## src/rtl/input_conditioner.sv

```systemverilog
// input_conditioner
// Synchronizes, debounces and edge-detects the board buttons and switches.
// Button strobes are suppressed after reset until each button has been seen
// genuinely released. A button held through reset therefore reports its level
// but gives no press or long-press strobe until it is released and pressed
// again.
//
// state        | meaning
// armed[b] = 0 | button b not yet seen released since reset; strobes blocked
// armed[b] = 1 | button b seen released; press / long-press strobes enabled

module input_conditioner #(
  parameter int DEB_CYCLES  = 20000,
  parameter int LONG_CYCLES = 2000000
) (
  input  logic       clk,
  input  logic       rst,
  input  logic       BTN1,
  input  logic       BTN6,
  input  logic       SW7,
  input  logic [6:0] SW,
  output logic       btn1_lvl,
  output logic       btn6_lvl,
  output logic       btn1_pulse,
  output logic       btn6_pulse,
  output logic       btn1_long,
  output logic       sw7_db,
  output logic [6:0] sw_db,
  output logic       sw_changed
);

  localparam int NI = 10;
  localparam int DW = $clog2(DEB_CYCLES + 1);
  localparam int LW = $clog2(LONG_CYCLES + 1);

  localparam logic [DW-1:0] DEB_LAST  = DW'(DEB_CYCLES - 1);
  localparam logic [LW-1:0] LONG_MAX  = LW'(LONG_CYCLES);
  localparam logic [LW-1:0] LONG_LAST = LW'(LONG_CYCLES - 1);

  // Bit map shared by every per-input vector:
  // 0 = BTN1, 1 = BTN6, 2 = SW7, 3..9 = SW[0..6]
  logic [NI-1:0] raw;
  logic [NI-1:0] sync1;
  logic [NI-1:0] sync2;
  logic [NI-1:0] deb;
  logic [DW-1:0] deb_cnt [NI];
  logic [1:0]    sync_vld;
  logic [1:0]    armed;
  logic [LW-1:0] long_cnt;

  assign raw = {SW, SW7, BTN6, BTN1};

  // Two-flop synchronizers; sync_vld marks when sync2 holds real (post-reset) samples
  always_ff @(posedge clk) begin
    if (rst) begin
      sync1    <= '0;
      sync2    <= '0;
      sync_vld <= '0;
    end else begin
      sync1    <= raw;
      sync2    <= sync1;
      sync_vld <= {sync_vld[0], 1'b1};
    end
  end

  // Debounce: level follows the synchronized input after DEB_CYCLES disagreeing cycles
  always_ff @(posedge clk) begin
    if (rst) begin
      deb <= '0;
      for (int i = 0; i < NI; i++) begin
        deb_cnt[i] <= '0;
      end
    end else begin
      for (int i = 0; i < NI; i++) begin
        if (sync2[i] == deb[i]) begin
          deb_cnt[i] <= '0;
        end else if (deb_cnt[i] == DEB_LAST) begin
          deb[i]     <= sync2[i];
          deb_cnt[i] <= '0;
        end else begin
          deb_cnt[i] <= deb_cnt[i] + 1'b1;
        end
      end
    end
  end

  // Arming: a button arms once a valid synchronized sample and its debounced level are both low
  always_ff @(posedge clk) begin
    if (rst) begin
      armed <= '0;
    end else begin
      armed <= armed | ({2{sync_vld[1]}} & ~sync2[1:0] & ~deb[1:0]);
    end
  end

  // Registered levels, press strobes and switch-change strobe
  always_ff @(posedge clk) begin
    if (rst) begin
      btn1_lvl   <= 1'b0;
      btn6_lvl   <= 1'b0;
      btn1_pulse <= 1'b0;
      btn6_pulse <= 1'b0;
      sw7_db     <= 1'b0;
      sw_db      <= '0;
      sw_changed <= 1'b0;
    end else begin
      btn1_lvl   <= deb[0];
      btn6_lvl   <= deb[1];
      btn1_pulse <= deb[0] & ~btn1_lvl & armed[0];
      btn6_pulse <= deb[1] & ~btn6_lvl & armed[1];
      sw7_db     <= deb[2];
      sw_db      <= deb[9:3];
      sw_changed <= (deb[9:3] != sw_db);
    end
  end

  // Long press: count armed high cycles, strobe once on reaching LONG_CYCLES, then hold
  always_ff @(posedge clk) begin
    if (rst) begin
      long_cnt  <= '0;
      btn1_long <= 1'b0;
    end else if (!btn1_lvl) begin
      long_cnt  <= '0;
      btn1_long <= 1'b0;
    end else if (armed[0] && (long_cnt != LONG_MAX)) begin
      long_cnt  <= long_cnt + 1'b1;
      btn1_long <= (long_cnt == LONG_LAST);
    end else begin
      btn1_long <= 1'b0;
    end
  end

endmodule

```

## config.mk

```make
export PLATFORM = ihp-sg13g2
export DESIGN_NAME = input_conditioner
export DESIGN_NICKNAME = d
export VERILOG_FILES = /design/src/rtl/input_conditioner.sv
export SDC_FILE = /design/constraint.sdc
export NUM_CORES = 1
export LEC_CHECK = 0
export BUFFER_PORTS_ARGS = -buffer_cell sg13g2_buf_2
export CAP_MARGIN = 10
export CORE_MARGIN = 24
export CORE_UTILIZATION = 42
export DETAILED_ROUTE_END_ITERATION = 10
export GPL_TIMING_DRIVEN = 0
export MAX_ROUTING_LAYER = Metal4
export PLACE_DENSITY = 0.7
export REMOVE_ABC_BUFFERS = 1
export SETUP_SLACK_MARGIN = 0.3
export SYNTH_ARGS = -nofsm -noshare
export SYNTH_HDL_FRONTEND = slang
export SYNTH_SLANG_ARGS = --single-unit
```

## constraint.sdc

```tcl
create_clock -name clk -period 1.9 [get_ports clk]
set_input_delay 0.095 -clock clk [delete_from_list [all_inputs] [get_ports clk]]
set_output_delay 0.095 -clock clk [all_outputs]
set_load 0.05 [all_outputs]
```

## ihp-sg13g2_excerpts/config.mk

```make
# Some lines of ihp-sg13g2/config.mk
# The design's config.mk overrides what is set with ?=.
export DONT_USE_CELLS += \
sg13g2_lgcp_1 \
sg13g2_sighold \
sg13g2_slgcp_1 \
sg13g2_dfrbp_2
export IO_PLACER_V ?= Metal2
export IO_PLACER_H ?= Metal3
export MIN_ROUTING_LAYER    ?= Metal2
export MAX_ROUTING_LAYER    ?= Metal5
```

## ihp-sg13g2_excerpts/tech.lef

```lef
# Some lines of ihp-sg13g2/lef/sg13g2_tech.lef
LAYER Metal2
  TYPE ROUTING ;
  DIRECTION VERTICAL ;
  PITCH 0.48 ;
  WIDTH 0.20 ;
END Metal2
LAYER Metal3
  TYPE ROUTING ;
  DIRECTION HORIZONTAL ;
  PITCH 0.42 ;
  WIDTH 0.20 ;
END Metal3
LAYER Metal4
  TYPE ROUTING ;
  DIRECTION VERTICAL ;
  PITCH 0.48 ;
  WIDTH 0.20 ;
END Metal4
LAYER Metal5
  TYPE ROUTING ;
  DIRECTION HORIZONTAL ;
  PITCH 0.42 ;
  WIDTH 0.20 ;
END Metal5
# Some lines of ihp-sg13g2/lef/sg13g2_stdcell.lef
SITE CoreSite
  CLASS CORE ;
  SIZE 0.48 BY 3.78 ;
END CoreSite
```

## ihp-sg13g2_excerpts/setRC.tcl

```tcl
# Some lines of ihp-sg13g2/setRC.tcl
# Resistance in kohm and capacitance in pF, per um of wire. Final timing uses extracted values instead.
set_layer_rc -layer Metal2 -resistance 2.53519E-03 -capacitance 1.69121E-04
set_layer_rc -layer Metal3 -resistance 1.54329E-03 -capacitance 1.82832E-04
set_layer_rc -layer Metal4 -resistance 6.31424E-04 -capacitance 1.66454E-04
set_layer_rc -layer Metal5 -resistance 6.84051E-04 -capacitance 8.57431E-05
set_wire_rc -signal -resistance 2.07259E-03 -capacitance 1.73072E-04
set_wire_rc -clock -resistance 2.48603E-03 -capacitance 1.44812E-04
```

## ihp-sg13g2_excerpts/cells.lib

```liberty
/* Parts of the Liberty data used for synthesis and timing (excerpt, values as in the source). It
   holds, for a selection of cell families, the type with the most instances after synthesis (run
   1). Some cells of the worst setup path after synthesis (run 1) are included. Delay tables are
   given for some arcs of that path, cut to the rows and columns near its slews and loads. Of an
   arc's conditions, only those that set its delay on the path are kept. Other cells, attributes and
   tables are omitted. */
/* ihp-sg13g2/lib/sg13g2_stdcell_typ_1p20V_25C.lib */
library (sg13g2_stdcell_typ_1p20V_25C) {
  delay_model : table_lookup;
  capacitive_load_unit (1,pf);
  leakage_power_unit : "1pW";
  time_unit : "1ns";
  voltage_unit : "1V";
  nom_temperature : 25;
  nom_voltage : 1.2;
  operating_conditions (sg13g2_stdcell_typ_1p20V_25C) {
    process : 1;
    temperature : 25;
    voltage : 1.2;
  }
  lu_table_template (TIMING_DELAY_7x7ds1) {
    variable_1 : input_net_transition;
    variable_2 : total_output_net_capacitance;
  }
  cell (sg13g2_buf_8) {
    area : 23.5872;
    pin (X) {
      direction : "output";
      function : "A";
      max_capacitance : 2.4;
      timing () {
        related_pin : "A";
        timing_sense : positive_unate;
        timing_type : combinational;
        cell_rise (TIMING_DELAY_7x7ds1) {
          index_1 ("0.0186, 0.0966");
          index_2 ("0.001, 0.1872");
          values ( \
            "0.0558704, 0.128711", \
            "0.0936785, 0.167695" \
          );
        }
      }
    }
    pin (A) {
      direction : "input";
      capacitance : 0.00856578;
      rise_capacitance : 0.00870885;
      fall_capacitance : 0.00842272;
    }
  }
  cell (sg13g2_dfrbpq_1) {
    area : 48.9888;
    cell_leakage_power : 510.516;
    pin (Q) {
      direction : "output";
      function : "IQ";
      max_capacitance : 0.3;
      timing () {
        related_pin : "CLK";
        timing_sense : non_unate;
        timing_type : rising_edge;
        cell_rise (TIMING_DELAY_7x7ds1) {
          index_1 ("0.0186, 0.0966, 0.174");
          index_2 ("0.001, 0.0234");
          values ( \
            "0.156312, 0.221556", \
            "0.193883, 0.259702", \
            "0.219552, 0.28525" \
          );
        }
      }
    }
    pin (CLK) {
      direction : "input";
      capacitance : 0.00276968;
      rise_capacitance : 0.00296935;
      fall_capacitance : 0.00253673;
    }
    pin (D) {
      direction : "input";
      capacitance : 0.00141962;
      rise_capacitance : 0.00140953;
      fall_capacitance : 0.00142972;
    }
    pin (RESET_B) {
      direction : "input";
      capacitance : 0.00508666;
      rise_capacitance : 0.00509659;
      fall_capacitance : 0.00507838;
    }
    ff (IQ,IQN) {
      clear : "RESET_B'";
      clocked_on : "CLK";
      next_state : "D";
    }
  }
  cell (sg13g2_nand3_1) {
    area : 9.072;
    cell_leakage_power : 87.1848;
    pin (Y) {
      direction : "output";
      function : "!(A*B*C)";
      max_capacitance : 0.3;
    }
    pin (A) {
      direction : "input";
      capacitance : 0.00287977;
      rise_capacitance : 0.00291574;
      fall_capacitance : 0.0028438;
    }
    pin (B) {
      direction : "input";
      capacitance : 0.00300949;
      rise_capacitance : 0.00311491;
      fall_capacitance : 0.00290407;
    }
    pin (C) {
      direction : "input";
      capacitance : 0.00297917;
      rise_capacitance : 0.00310025;
      fall_capacitance : 0.00285809;
    }
  }
  cell (sg13g2_nand4_1) {
    area : 10.8864;
    pin (Y) {
      direction : "output";
      function : "!(A*B*C*D)";
      max_capacitance : 0.3;
      timing () {
        related_pin : "A";
        timing_sense : negative_unate;
        timing_type : combinational;
        cell_fall (TIMING_DELAY_7x7ds1) {
          index_1 ("0.0186, 0.0966, 0.174");
          index_2 ("0.001, 0.0234");
          values ( \
            "0.0571422, 0.23621", \
            "0.0832838, 0.269501", \
            "0.101703, 0.302745" \
          );
        }
      }
      timing () {
        related_pin : "D";
        timing_sense : negative_unate;
        timing_type : combinational;
        cell_fall (TIMING_DELAY_7x7ds1) {
          index_1 ("0.174, 0.3294, 0.6408");
          index_2 ("0.001, 0.0234, 0.039");
          values ( \
            "0.1265, 0.313436, 0.436884", \
            "0.15249, 0.354015, 0.480567", \
            "0.187634, 0.422377, 0.557601" \
          );
        }
      }
    }
    pin (A) {
      direction : "input";
      capacitance : 0.00287103;
      rise_capacitance : 0.00290247;
      fall_capacitance : 0.00283958;
    }
    pin (B) {
      direction : "input";
      capacitance : 0.00301034;
      rise_capacitance : 0.00310698;
      fall_capacitance : 0.00291369;
    }
    pin (C) {
      direction : "input";
      capacitance : 0.00302907;
      rise_capacitance : 0.00313842;
      fall_capacitance : 0.00291972;
    }
    pin (D) {
      direction : "input";
      capacitance : 0.00299934;
      rise_capacitance : 0.00312127;
      fall_capacitance : 0.00287742;
    }
  }
  cell (sg13g2_nor2_1) {
    area : 7.2576;
    cell_leakage_power : 82.9235;
    pin (Y) {
      direction : "output";
      function : "!(A+B)";
      max_capacitance : 0.3;
    }
    pin (A) {
      direction : "input";
      capacitance : 0.00304068;
      rise_capacitance : 0.00301218;
      fall_capacitance : 0.00306918;
    }
    pin (B) {
      direction : "input";
      capacitance : 0.00291906;
      rise_capacitance : 0.00299277;
      fall_capacitance : 0.00284534;
    }
  }
  cell (sg13g2_nor2_2) {
    area : 10.8864;
    pin (Y) {
      direction : "output";
      function : "!(A+B)";
      max_capacitance : 0.3;
      timing () {
        related_pin : "B";
        timing_sense : negative_unate;
        timing_type : combinational;
        cell_rise (TIMING_DELAY_7x7ds1) {
          index_1 ("0.0186, 0.0966");
          index_2 ("0.001, 0.0234");
          values ( \
            "0.0310609, 0.0993172", \
            "0.0515849, 0.133242" \
          );
        }
      }
    }
    pin (A) {
      direction : "input";
      capacitance : 0.00580332;
      rise_capacitance : 0.0057576;
      fall_capacitance : 0.00584904;
    }
    pin (B) {
      direction : "input";
      capacitance : 0.00560432;
      rise_capacitance : 0.00575112;
      fall_capacitance : 0.00545751;
    }
  }
  cell (sg13g2_nor4_2) {
    area : 21.7728;
    pin (Y) {
      direction : "output";
      function : "!(A+B+C+D)";
      max_capacitance : 0.6;
      timing () {
        related_pin : "B";
        timing_sense : negative_unate;
        timing_type : combinational;
        cell_rise (TIMING_DELAY_7x7ds1) {
          index_1 ("0.0966, 0.174, 0.3294");
          index_2 ("0.001, 0.0468");
          values ( \
            "0.131772, 0.407908", \
            "0.148284, 0.429142", \
            "0.171035, 0.469407" \
          );
        }
      }
    }
    pin (A) {
      direction : "input";
      capacitance : 0.00575888;
      rise_capacitance : 0.00569235;
      fall_capacitance : 0.0058254;
    }
    pin (B) {
      direction : "input";
      capacitance : 0.00571716;
      rise_capacitance : 0.00569981;
      fall_capacitance : 0.0057345;
    }
    pin (C) {
      direction : "input";
      capacitance : 0.00567206;
      rise_capacitance : 0.00570015;
      fall_capacitance : 0.00564397;
    }
    pin (D) {
      direction : "input";
      capacitance : 0.00553397;
      rise_capacitance : 0.00571868;
      fall_capacitance : 0.00534926;
    }
  }
  cell (sg13g2_xor2_1) {
    area : 14.5152;
    cell_leakage_power : 184.817;
    pin (X) {
      direction : "output";
      function : "(A^B)";
      max_capacitance : 0.3;
      timing () {
        related_pin : "B";
        timing_sense : positive_unate;
        timing_type : combinational;
        when : "!A";
        cell_fall (TIMING_DELAY_7x7ds1) {
          index_1 ("0.0966, 0.174, 0.3294");
          index_2 ("0.001, 0.0234");
          values ( \
            "0.112178, 0.174534", \
            "0.133433, 0.197358", \
            "0.163567, 0.230612" \
          );
        }
      }
    }
    pin (A) {
      direction : "input";
      capacitance : 0.00574527;
      rise_capacitance : 0.00581365;
      fall_capacitance : 0.00567688;
    }
    pin (B) {
      direction : "input";
      capacitance : 0.00513561;
      rise_capacitance : 0.00521677;
      fall_capacitance : 0.00505445;
    }
  }
}
```

=== Yosys cells after proc, flatten, opt, wreduce, memory -nomap -nowiden ===
Memories as Yosys holds them, arrays and structs flattened.
Index checks and enable logic that the tools add are counted.

* Memory bits (read-only): 0
* Latch bits: 0
* Input port bits: 12
* RAM bits: 150
* Register bits: 69
* Memories kept: 1

* Mux-type cells: 143
* Bitwise gates (word level): 52
* Multiply operators: 0
* $add $sub $neg: 11
* Shift-type cells: 0
* Order comparisons: 0
* Reduce and logical (&&, ||, !) cells: 13
* Equal/unequal tests: 23
* Div/mod/pow operators: 0

{| class="wikitable"
|+ Memory list
! name !! words !! width !! rd ports !! clocked after Yosys merged registers in !! write ports !! RTL line !! RTL
|-
| deb_cnt || 10 || 15 || 10 || 0 || 10 || 46 || <nowiki>logic [DW-1:0] deb_cnt [NI];</nowiki>
|}

{| class="wikitable"
|+ Operators with widths
! kind !! count
|-
| $mux W15 || 30
|-
| $add A15 B1 Y15 const B || 10
|-
| $eq A15 B15 Y1 const B || 10
|-
| $mux W1 || 113
|-
| $or A1 B1 Y1 || 30
|-
| $add A21 B1 Y21 const B || 1
|-
| $eq A21 B21 Y1 const B || 1
|-
| $ne A21 B21 Y1 const B || 1
|-
| $reduce_and A2 Y1 || 10
|-
| $not A1 Y1 || 13
|-
| $eq A1 B1 Y1 || 10
|-
| $ne A7 B7 Y1 || 1
|-
| $and A1 B1 Y1 || 4
|-
| $and A2 B2 Y2 || 2
|-
| $not A2 Y2 || 2
|-
| $reduce_or A3 Y1 || 1
|-
| $or A2 B2 Y2 || 1
|-
| $reduce_or A2 Y1 || 1
|-
| $logic_and A1 B1 Y1 || 1
|}

=== Logic depth before layout (Yosys ltp) ===
Gate-level depths: netlist (run 1).
An unclocked memory read counts as a cell.

* Depth after elaboration: 8
* Depth in mapped cells: 7
* Depth with buffers taken out: 5

=== Worst setup path before layout (run 1) ===
No wires, ideal clock.

* Kind: reg-to-reg
* From: register long_cnt[2]
* To: register long_cnt[16]
* Arrival: 1066 ps
* Library setup time: 120 ps
* Data required time: 1780 ps
* Period minus slack after synthesis: 1186 ps
* Cell stages (with the launch flop): 7
* Slack: 714 ps
* Cell sequence: dfrbpq_1 -> buf_8 -> nand4_1 -> nor4_2 -> nand4_1 -> xor2_1 -> nor2_2

* Cells in the longest elaborated chain, start to end: 2

{| class="wikitable"
|+ Ends and longest elaborated chain
! element !! RTL line !! RTL
|-
| start, declared || 49 || <nowiki>logic [LW-1:0] long_cnt;</nowiki>
|-
| start signal, assigned || 126 || <nowiki>long_cnt <= long_cnt + 1'b1;</nowiki>
|-
| branches (longest 2 deep; another with $add A21 B1 Y21) || n/a ||
|}

Several ways; the timed one is not identified.
A chain may end at the register's enable or synchronous reset.

=== The excerpt's cells in the synthesized netlist (run 1) ===
{| class="wikitable"
|+ Instances and area
! library cell !! count !! area of all instances (um^2)
|-
| dfrbpq_1 || 219 || 10728.5
|-
| nor2_1 || 187 || 1357.2
|-
| xor2_1 || 107 || 1553.1
|-
| nand3_1 || 61 || 553.4
|-
| nand4_1 || 50 || 544.3
|-
| buf_8 || 1 || 23.6
|-
| nor4_2 || 1 || 21.8
|-
| nor2_2 || 1 || 10.9
|-
| types not in the excerpt (21) || 346 || 3572.6
|-
| total || 973 || 18365.4
|}

=== Cell delays on the worst setup path before layout (run 1) ===
No wires, ideal clock.

* Kind: reg-to-reg
* Launch clock arrival: 0.0000 ns

{| class="wikitable"
|+ Arcs
! library cell !! timing arc !! edges !! slew at the input (ns) !! fanout !! load capacitance (pF) !! cell delay (ns)
|-
| dfrbpq_1 || CLK -> Q || rise -> rise || 0.0000 || 1 || 0.0087 || 0.1698
|-
| buf_8 || A -> X || rise -> rise || 0.0467 || 6 || 0.0205 || 0.0772
|-
| nand4_1 || A -> Y || rise -> fall || 0.0250 || 3 || 0.0146 || 0.1686
|-
| nor4_2 || B -> Y || fall -> rise || 0.1955 || 8 || 0.0248 || 0.2990
|-
| nand4_1 || D -> Y || rise -> fall || 0.2726 || 1 || 0.0050 || 0.1785
|-
| xor2_1 || B -> X || fall -> fall || 0.1086 || 1 || 0.0055 || 0.1279
|-
| nor2_2 || B -> Y || fall -> rise || 0.0671 || 1 || 0.0014 || 0.0452
|}

* Arrival: 1.0662 ns
* Data required time: 1.7797 ns
* Slack: 0.7136 ns

==> results of run 1 <==
[flip-flops by register name (all words and copies together), names as in the netlist, 2 cells and up]
register,count
armed,2
deb,10
deb_cnt,150
long_cnt,21
sw_db,7
sync1,10
sync2,10
sync_vld,2
[repair_timing]
item,in CTS,in global routing
endpoints found under the hold margin,10,0
resized for setup,0,1
setup endpoints to repair,0,8
hold buffers,10,0
setup buffers,0,2
[Yosys cell counts, types with 4 or more instances]
cell	n	share of area, %
and2_1	23	1.1
nor2_1	187	7.4
xnor2_1	63	5.0
nand4_1	50	3.0
mux2_1	15	1.5
buf_1	35	1.4
buf_2	6	0.30
nor4_1	14	0.83
nand2_1	51	2.0
xor2_1	107	8.5
nand2b_1	5	0.25
and4_1	12	0.95
buf_4	4	0.32
inv_1	26	0.77
nor3_1	21	1.0
dfrbpq_1	219	58
nand2b_2	8	0.63
and3_1	10	0.69
nand3_1	61	3.0
a21oi_1	6	0.30
nor2b_1	41	2.0
[routing by layer]
metal	wire length [um]	share of wire (%)
Metal5	0	0
Metal2	13790	58
Metal3	9780	41
Metal4	41	0.17
[power groups by stage]
stage	Combinational, uW	Clock, uW	Sequential (uW)
detailed placement	116	0	6340
global route	158	3890	6290
finish	134	3660	6290
CTS	130	3730	6290
floorplan	77.5	0	6340
global placement	105	0	6340
[worst max-delay path: stages, from the launching register on]
cell and delay (ns):
dfrbpq_1 0.23, nand4_1 0.12, buf_2 0.12, nor3_2 0.15, and3_1 0.17, nand2b_2 0.10
buf_1 0.15, buf_1 0.20, nor2_1 0.08
[kinds of logic after synthesis]
kind of cell,count (synthesis)
flops,219
simple gates,489
buf+inv,72
compound gates,7
mux,15
other cells,1
xor+xnor,170
[per-stage QoR]
step,cell area (sq um),std cells,hold slack (ns)
4_1_cts,21630,1248,0.09813
5_1_grt,21650,1250,0.1175
6_report,21650,1250,0.09890
2_1_floorplan,19560,1145,0.1477
3_3_place_gp,19780,1170,0.2488
3_5_place_dp,20030,1204,0.2480
[final timing paths]
| kind | start | to | slack, ns | cells past startpoint |
|---|---|---|---|---|
| worst max register to register | deb_cnt[0][0]$_SDFF_PN0_ | deb_cnt[0][11]$_SDFF_PN0_ | 0.46 | 8 |
| worst max-delay path | deb_cnt[0][0]$_SDFF_PN0_ | deb_cnt[0][11]$_SDFF_PN0_ | 0.46 | 8 |
| worst min-delay path | rst | sync2[5]$_SDFF_PP0_ | 0.1 | 3 |
| worst min register to register | sync1[6]$_SDFF_PP0_ | sync2[6]$_SDFF_PP0_ | 0.26 | 1 |
[area by class of cell]
type	count	area [sq um]	share of cell area, %
Sequential cell	219	10730	49.55
Inverter	26	141.5	0.6536
Clock buffer	34	1433	6.620
Tie cell	219	1589	7.341
Multi-Input combinational cell	681	7105	32.82
Timing Repair Buffer	71	653.2	3.017
==> flow_summary.yaml, run 1 <==
sta:
  drv_fanout: 0
  max_freq_mhz: 693.7
  setup_tns_ns: 0
  grt_setup_unrepaired: "no"
  worstMarginPinSlew_ns: 0.3571
  finalCritPeriodShare_pct: 75.87
  post-route-min-period_ns: 1.442
  slew_headroom_pct: 85.76
  setup_viol: 0
  slew_viol_final: 0
  final_hold_viol_count: 0
  worst_slack_ns: 0.4585
  clock_skew_ns: 0.005598
global_route:
  grt_pass1_vias: 6918
  grt_max_degree: 9
  track_usage_pct: 6.772
  metal4_usage_pct: 0
  overflow: 0
  grt_pass1_wl_mm: 40.18
  top_usage_layer: "Metal2"
  antenna_found_initial: 0
  use_metal3_pct: 7.587
  metal2_usage_pct: 12.51
routing:
  post_drt_wl_per_cell_um: 18.89
  dr.pass1.iters: 4
  drt_iter0_drc: 246
  drt_wl_total_mm: 23.62
  drcViolationCount: 0
  vias: 6349
  drtAntennaViolNets: 0
  routed_via_density: 5.079
placement:
  gp_congestion: 0.5831
  hpwlAfterDp_mm: 16.98
  dpl_worst_slack_ns: 0.2878
  portBuffers: 25
synth:
  synth_mux_area_share_pct: 1.482
  synth_area_sq_mm: 0.01837
  ys.flop_type: "dfrbpq_1"
  ys_ff_latch: 219
  netlist_instances: 973
  avgSynthCellArea_sq_um: 18.87
  synth_compound_gate_area_share_pct: 0.3458
  synth_comb_area_leader: "simple AND/OR/NAND/NOR gates"
  synthSimpleGateAreaFrac_pct: 23.38
  synth_xor_area_share_pct: 13.44
  yosysSeqAreaShare_pct: 58.42
  synth-warning-count: 1
  synth_cell_types: 29
worst_setup_path:
  cp_max_fo: 8
  arrival_ns: 1.61
  end_kind: "register"
  critPathLaunchType: "register"
  path_class: "reg -> reg"
  cp.required_ns: 2.07
die:
  n_tap_cell: 0
  rows: 54
  ios: 26
  initial_utilization_pct: 43.09
  die_h_um: 257.1
  die_w_um: 257.1
  core_area_sq_mm: 0.04262
  dieArea_sq_mm: 0.06611
final_layout:
  layout_common_cells: "dfrbpq_1 (219), tiehi (219), nor2_1 (187), xor2_1 (107), xnor2_1 (63)"
  drive_above_1_share_pct: 5.760
  fill_cells: 2349
  area_growth_pct: 17.89
  postLayoutCoreUtil_pct: 50.80
  nets: 1263
  diodes: 0
power_and_ir_drop:
  ir_drop_mv: 3.850
  netSwitchingPower_uw: 1367
  power.leakage_uw: 1.416
  intPower_uw: 8716
  p_seq_share_pct: 62.4
  clock_power_share_pct: 36.3
  total_power_uw: 10080
  switching_share_pct: 13.56
  p_per_area_mw_per_mm2: 465.8
  p_comb_share_pct: 1.3
clock_network:
  cts_tree: "built"
  cts.sinks: 219
  cts_made_buffers: 33
  clock_latency_ns: 0.30
  ctsLongestPathBuffers: 3
  cts_max_level: 2
  cts_root_buf: "buf_8"
  clkTransAtPathRegs_ns: 0.03
min_path:
  hold_path_class: "in -> reg"
run:
  maxCapViolCount: 0
outcome:
  outcome: "finished, final reports clean"
(Power assumes the default switching activity.)
==> run 2: changes to the inputs <==
clock period = 1.4 ns   (was 1.9 ns; I/O delays follow)
==> flow_summary.yaml, run 2 (synthesis gave the netlist of run 1 again) <==
die:
  initial_utilization_pct: 43.09
  ios: 26
  die_w_um: 257.1
  core_area_sq_mm: 0.04262
  rows: 54
  dieArea_sq_mm: 0.06611
  die_h_um: 257.1
  n_tap_cell: 0
worst_setup_path:
  critPathMaxStageDelay_ns: 0.20
  cp.required_ns: 1.58
  path_common_cell: "buf_1"
  cp_max_fo: 4
  path_class: "reg -> reg"
  arrival_ns: 1.41
  end_kind: "register"
  critPathLaunchType: "register"
  worstPathCellList: "nand4_1 > buf_1 > buf_1 > buf_1 > buf_1 > buf_1 > buf_1 > buf_1 > buf_1 > xnor2_1 > and2_1"
  cpMaxStageDelayCell: "dfrbpq_2"
global_route:
  antenna_found_initial: 0
  grt_pass1_vias: 7135
  use_metal3_pct: 7.654
  grt_pass1_wl_mm: 42.09
  grt_max_degree: 9
  top_usage_layer: "Metal2"
  track_usage_pct: 7.115
  overflow: 0
  metal2_usage_pct: 13.54
  metal4_usage_pct: 0
clock_network:
  cts_tree: "built"
  clkTransAtPathRegs_ns: 0.03
  cts_max_level: 2
  cts_root_buf: "buf_8"
  ctsLongestPathBuffers: 3
  clock_latency_ns: 0.30
  cts_made_buffers: 33
  cts.sinks: 219
min_path:
  hold_path_class: "in -> reg"
final_layout:
  largest_register: "deb_cnt"
  drive_above_1_share_pct: 19.33
  design_area_sq_mm: 0.02348
  top_regs: "deb_cnt x150, long_cnt x21"
  largest_reg_flops: 150
  instances_no_fill: 1381
  diodes: 0
  area_growth_pct: 27.86
  layout_common_cells: "tiehi (219), dfrbpq_1 (173), nor2_1 (114), buf_1 (113), xor2_1 (107)"
  final_common_cell: "tiehi"
  nets: 1394
  fill_cells: 2233
placement:
  portBuffers: 25
  placed_cells: 1204
  gp_congestion: 0.5831
  hpwlAfterDp_mm: 16.98
  placed_area_sq_mm: 0.02003
sta:
  max_freq_mhz: 813.8
  fin_hold_ws_ns: 0.06794
  clock_skew_ns: 0.004539
  post-route-min-period_ns: 1.229
  grt_setup_unrepaired: "yes"
  slew_viol_final: 0
  finalCritPeriodShare_pct: 87.78
  slew_headroom_pct: 88.60
  drv_fanout: 0
  setup_viol: 0
  worstMarginPinSlew_ns: 0.2858
  final_hold_viol_count: 0
power_and_ir_drop:
  p_seq_share_pct: 62.1
  p_per_area_mw_per_mm2: 585.4
  clock_power_share_pct: 36.3
  intPower_uw: 11860
  ir_drop_mv: 9.764
  switching_share_pct: 13.71
  total_power_uw: 13750
  netSwitchingPower_uw: 1885
  p_comb_share_pct: 1.6
  power.leakage_uw: 1.334
routing:
  dr.pass1.iters: 4
  vias: 6959
  drt_iter0_drc: 280
  routed_via_density: 5.039
  post_drt_wl_per_cell_um: 19.03
  drtAntennaViolNets: 0
  drcViolationCount: 0
  drt_wl_total_mm: 26.28
run:
  maxCapViolCount: 0
outcome:
  outcome: "finished, final reports clean"
-- run 2: layout make-up --
type | count | area [sq um] | share of cell area [%]
sequential | 219 | 10810 | 46.04
clock buffer | 34 | 1433 | 6.104
multi-input combinational | 681 | 7501 | 31.94
timing repair buffer | 202 | 2005 | 8.538
tie | 219 | 1589 | 6.769
inverter | 26 | 141.5 | 0.6027
-- run 2: layer usage --
layer	up-vias	wire, um
Metal1	3965	-
Metal2	2946	15820
Metal3	48	10280
Metal4	0	183
Metal5	-	0
-- run 2: stage by stage --
| step | setup WS (ns) | util, % | TNS (ns) |
|---|---|---|---|
| after floorplan | 0.2169 | - | 0 |
| after global placement | -0.1795 | 46.42 | -1.872 |
| after detailed placement | -0.1872 | 47.00 | -2.249 |
| after CTS | 0.2441 | 52.54 | 0 |
| after global routing | 0.09038 | 55.10 | 0 |
| final | 0.1712 | 55.10 | 0 |
-- run 2: path summary, 6_finish.rpt --
path	startpoint	cells after the start	slack [ns]	endpoint
worst max-delay path	deb_cnt[2][1]$_SDFF_PN0_	11	0.17	deb_cnt[2][4]$_SDFF_PN0_
worst min-delay path	rst	3	0.07	sync2[5]$_SDFF_PP0_
worst max register to register	deb_cnt[2][1]$_SDFF_PN0_	11	0.17	deb_cnt[2][4]$_SDFF_PN0_
worst min register to register	sync1[6]$_SDFF_PP0_	1	0.26	sync2[6]$_SDFF_PP0_
-- run 2: critical path, delay by kind of cell, from the launching register on --
kind / cells / cell delay [ns]
and+or+nand+nor: 2 / 0.29
xor gates and xnor gates: 1 / 0.07
buffers and inverters: 8 / 0.56
DFF: 1 / 0.20
-- run 2: power groups by stage --
stage               logic [uW]  clock network [uW]  registers [uW]
floorplan                  105                   0            8600
global placement           142                   0            8600
detailed placement         158                   0            8600
CTS                        183                5070            8540
global route               251                5280            8540
finish                     219                4990            8540
-- run 2: what timing repair did --
action | 4_1_cts | 5_1_grt
pin swaps | 38 | 125
resized for setup | 68 | 151
setup endpoints to repair | 157 | 151
setup buffers | 70 | 63
hold endpoints to repair | 10 | 0
hold buffers | 10 | 0
==> run 3: changes to the inputs <==
ABC_AREA = 1   (was default)
CELL_PAD_IN_SITES_DETAIL_PLACEMENT = 0   (was default)
CELL_PAD_IN_SITES_GLOBAL_PLACEMENT = 2   (was default)
PLACE_DENSITY = 0.92   (was 0.7)
==> flow_summary.yaml, run 3 <==
outcome:
  outcome: "finished with violations"
  violations: "setup timing"
final_layout:
  area_growth_pct: 51.05
  largest_reg_flops: 150
  instances_no_fill: 1818
  nets: 1831
  postLayoutCoreUtil_pct: 64.52
  diodes: 0
  layout_common_cells: "buf_1 (354), tiehi (219), dfrbpq_1 (183), nor3_2 (142), nor2_1 (132)"
  design_area_sq_mm: 0.02731
  largest_register: "deb_cnt"
  multi_input_area_sq_mm: 0.007688
  drive_above_1_share_pct: 33.83
  regArea_sq_mm: 0.01079
  final_common_cell: "buf_1"
  fill_cells: 2039
  top_regs: "deb_cnt x150, long_cnt x21"
synth:
  synth_xor_area_share_pct: 1.847
  synth_area_leader_cell: "dfrbpq_1"
  synth_comb_area_leader: "simple AND/OR/NAND/NOR gates"
  yosysSeqAreaShare_pct: 59.34
  ys_top_cells_by_count: "dfrbpq_1 (219), nor2_1 (207), nor3_1 (162)"
  synth_area_sq_mm: 0.01808
  ys_ff_latch: 219
  yosysMostFrequentCell: "dfrbpq_1"
  synth_cell_types: 26
  ys.flop_type: "dfrbpq_1"
  synth_mux_area_share_pct: 0
  synth_compound_gate_area_share_pct: 1.867
  avgSynthCellArea_sq_um: 16.72
  synth_area_leaders: "dfrbpq_1 (59%), nor2_1 (8.3%), nor3_1 (8.1%)"
  synth_top_area_share_pct: 59.34
  netlist_instances: 1081
  synthSimpleGateAreaFrac_pct: 31.18
  synth-warning-count: 1
worst_setup_path:
  worstPathCellList: "nand2_2 > buf_1 > buf_1 > buf_1 > buf_1 > buf_1 > buf_2 > buf_2 > buf_1 > buf_1 > buf_1 > buf_1 > buf_1 > buf_1 > inv_2 > buf_1 > nor3_2"
  cp.required_ns: 1.58
  cpMaxStageDelayCell: "dfrbpq_2"
  cp_max_fo: 2
  path_class: "reg -> reg"
  critPathLaunchType: "register"
  path_common_cell: "buf_1"
  end_kind: "register"
  critPathMaxStageDelay_ns: 0.18
  arrival_ns: 1.62
sta:
  worst_slack_ns: -0.03651
  post-route-min-period_ns: 1.437
  grt_setup_unrepaired: "yes"
  max_freq_mhz: 696.1
  setup_viol: 6
  slew_headroom_pct: 89.53
  drv_fanout: 0
  setup_tns_ns: -0.08827
  clock_skew_ns: 0.009185
  worstMarginPinSlew_ns: 0.2626
  final_hold_viol_count: 0
  slew_viol_final: 0
  finalCritPeriodShare_pct: 102.6
global_route:
  grt_max_degree: 9
  track_usage_pct: 8.491
  grt_pass1_vias: 8701
  metal2_usage_pct: 16.28
  antenna_found_initial: 0
  top_usage_layer: "Metal2"
  metal4_usage_pct: 0.1063
  grt_pass1_wl_mm: 50.10
  overflow: 0
  use_metal3_pct: 8.958
clock_network:
  cts_tree: "built"
  ctsLongestPathBuffers: 3
  cts_root_buf: "buf_8"
  clkTransAtPathRegs_ns: 0.03
  clock_latency_ns: 0.30
  cts.sinks: 219
  cts_max_level: 2
  cts_made_buffers: 33
routing:
  routed_via_density: 4.838
  drt_wl_total_mm: 33.86
  drt_iter0_drc: 355
  dr.pass1.iters: 4
  drtAntennaViolNets: 0
  drcViolationCount: 0
  post_drt_wl_per_cell_um: 18.62
  vias: 8796
power_and_ir_drop:
  power.leakage_uw: 1.121
  total_power_uw: 13890
  ir_drop_mv: 8.981
  p_seq_share_pct: 61.5
  clock_power_share_pct: 36.4
  p_comb_share_pct: 2.2
  intPower_uw: 11910
  netSwitchingPower_uw: 1976
  p_per_area_mw_per_mm2: 508.7
  switching_share_pct: 14.23
die:
  rows: 54
  die_w_um: 255.5
  ios: 26
  dieArea_sq_mm: 0.06526
  core_area_sq_mm: 0.04233
  n_tap_cell: 0
  die_h_um: 255.5
  initial_utilization_pct: 42.71
placement:
  hpwlAfterDp_mm: 17.69
  placed_area_sq_mm: 0.01991
  portBuffers: 25
  placed_cells: 1328
  gp_congestion: 0.5798
run:
  maxCapViolCount: 0
min_path:
  hold_path_class: "in -> reg"
==> run 3: metal layers <==
layer / wire [um] / share of wire, % / up-vias
Metal5: 0 / 0 / -
Metal4: 720 / 2.1 / 0
Metal3: 12030 / 36 / 151
Metal2: 21110 / 62 / 3734
Metal1: - / - / 4911
==> run 3: path summary, 6_finish.rpt <==
path	cells past startpoint	end	slack, ns	from
setup reg to reg	17	deb_cnt[1][1]$_SDFF_PN0_	-0.04	deb_cnt[1][1]$_SDFF_PN0_
hold reg to reg	1	sync2[4]$_SDFF_PP0_	0.25	sync1[4]$_SDFF_PP0_
hold / removal	3	sync2[3]$_SDFF_PP0_	0.009	rst
setup / recovery	17	deb_cnt[1][1]$_SDFF_PN0_	-0.04	deb_cnt[1][1]$_SDFF_PN0_
==> run 3: area by class of cell <==
| cell class | instances | share of cell area [%] |
|---|---|---|
| Clock buffer | 34 | 5.249 |
| Timing Repair Buffer | 515 | 17.87 |
| Multi-Input combinational cell | 683 | 28.15 |
| Sequential cell | 219 | 39.53 |
| Tie cell | 219 | 5.820 |
| Inverter | 148 | 3.388 |
==> run 3: worst max-delay path: cells and delay by family (launching register included) <==
kind | cells | cell delay (ns)
AND/OR/NAND/NOR | 2 | 0.12
buffers and inverters | 15 | 1.01
flip-flops | 1 | 0.18
==> run 3: repair_timing <==
item	4_1_cts	5_1_grt
gates resized for setup	189	317
setup buffers	351	95
endpoints found under the hold margin	10	0
pin swaps	87	131
endpoints found under the setup margin	176	167
hold buffers	10	0
==> run 3: logic make-up (layout without fill, tap and decap cells) <==
family                 after synthesis  in the layout
AND/OR/NAND/NOR                    623            623
buffers and inverters              178            697
other                                1            219
flip-flops                         219            219
XOR/XNOR                            23             23
AO/OA/AOI/OAI                       37             37
==> run 3: power by group through the flow <==
| stage | registers [uW] | logic [uW] | clock network (uW) |
|---|---|---|---|
| after floorplan | 8600 | 107 | 0 |
| after global placement | 8600 | 147 | 0 |
| after detailed placement | 8600 | 164 | 0 |
| after CTS | 8530 | 237 | 5120 |
| after global routing | 8530 | 337 | 5340 |
| final | 8540 | 305 | 5050 |
==> run 3: through the flow <==
stage / hold WS (ns) / setup slack (ns)
6_report: 0.009178 / -0.03651
5_1_grt: 0.003068 / -0.1574
4_1_cts: 0.008817 / 0.06812
3_5_place_dp: 0.2246 / -0.9602
3_3_place_gp: 0.2239 / -0.8293
2_1_floorplan: 0.1227 / 0.1189
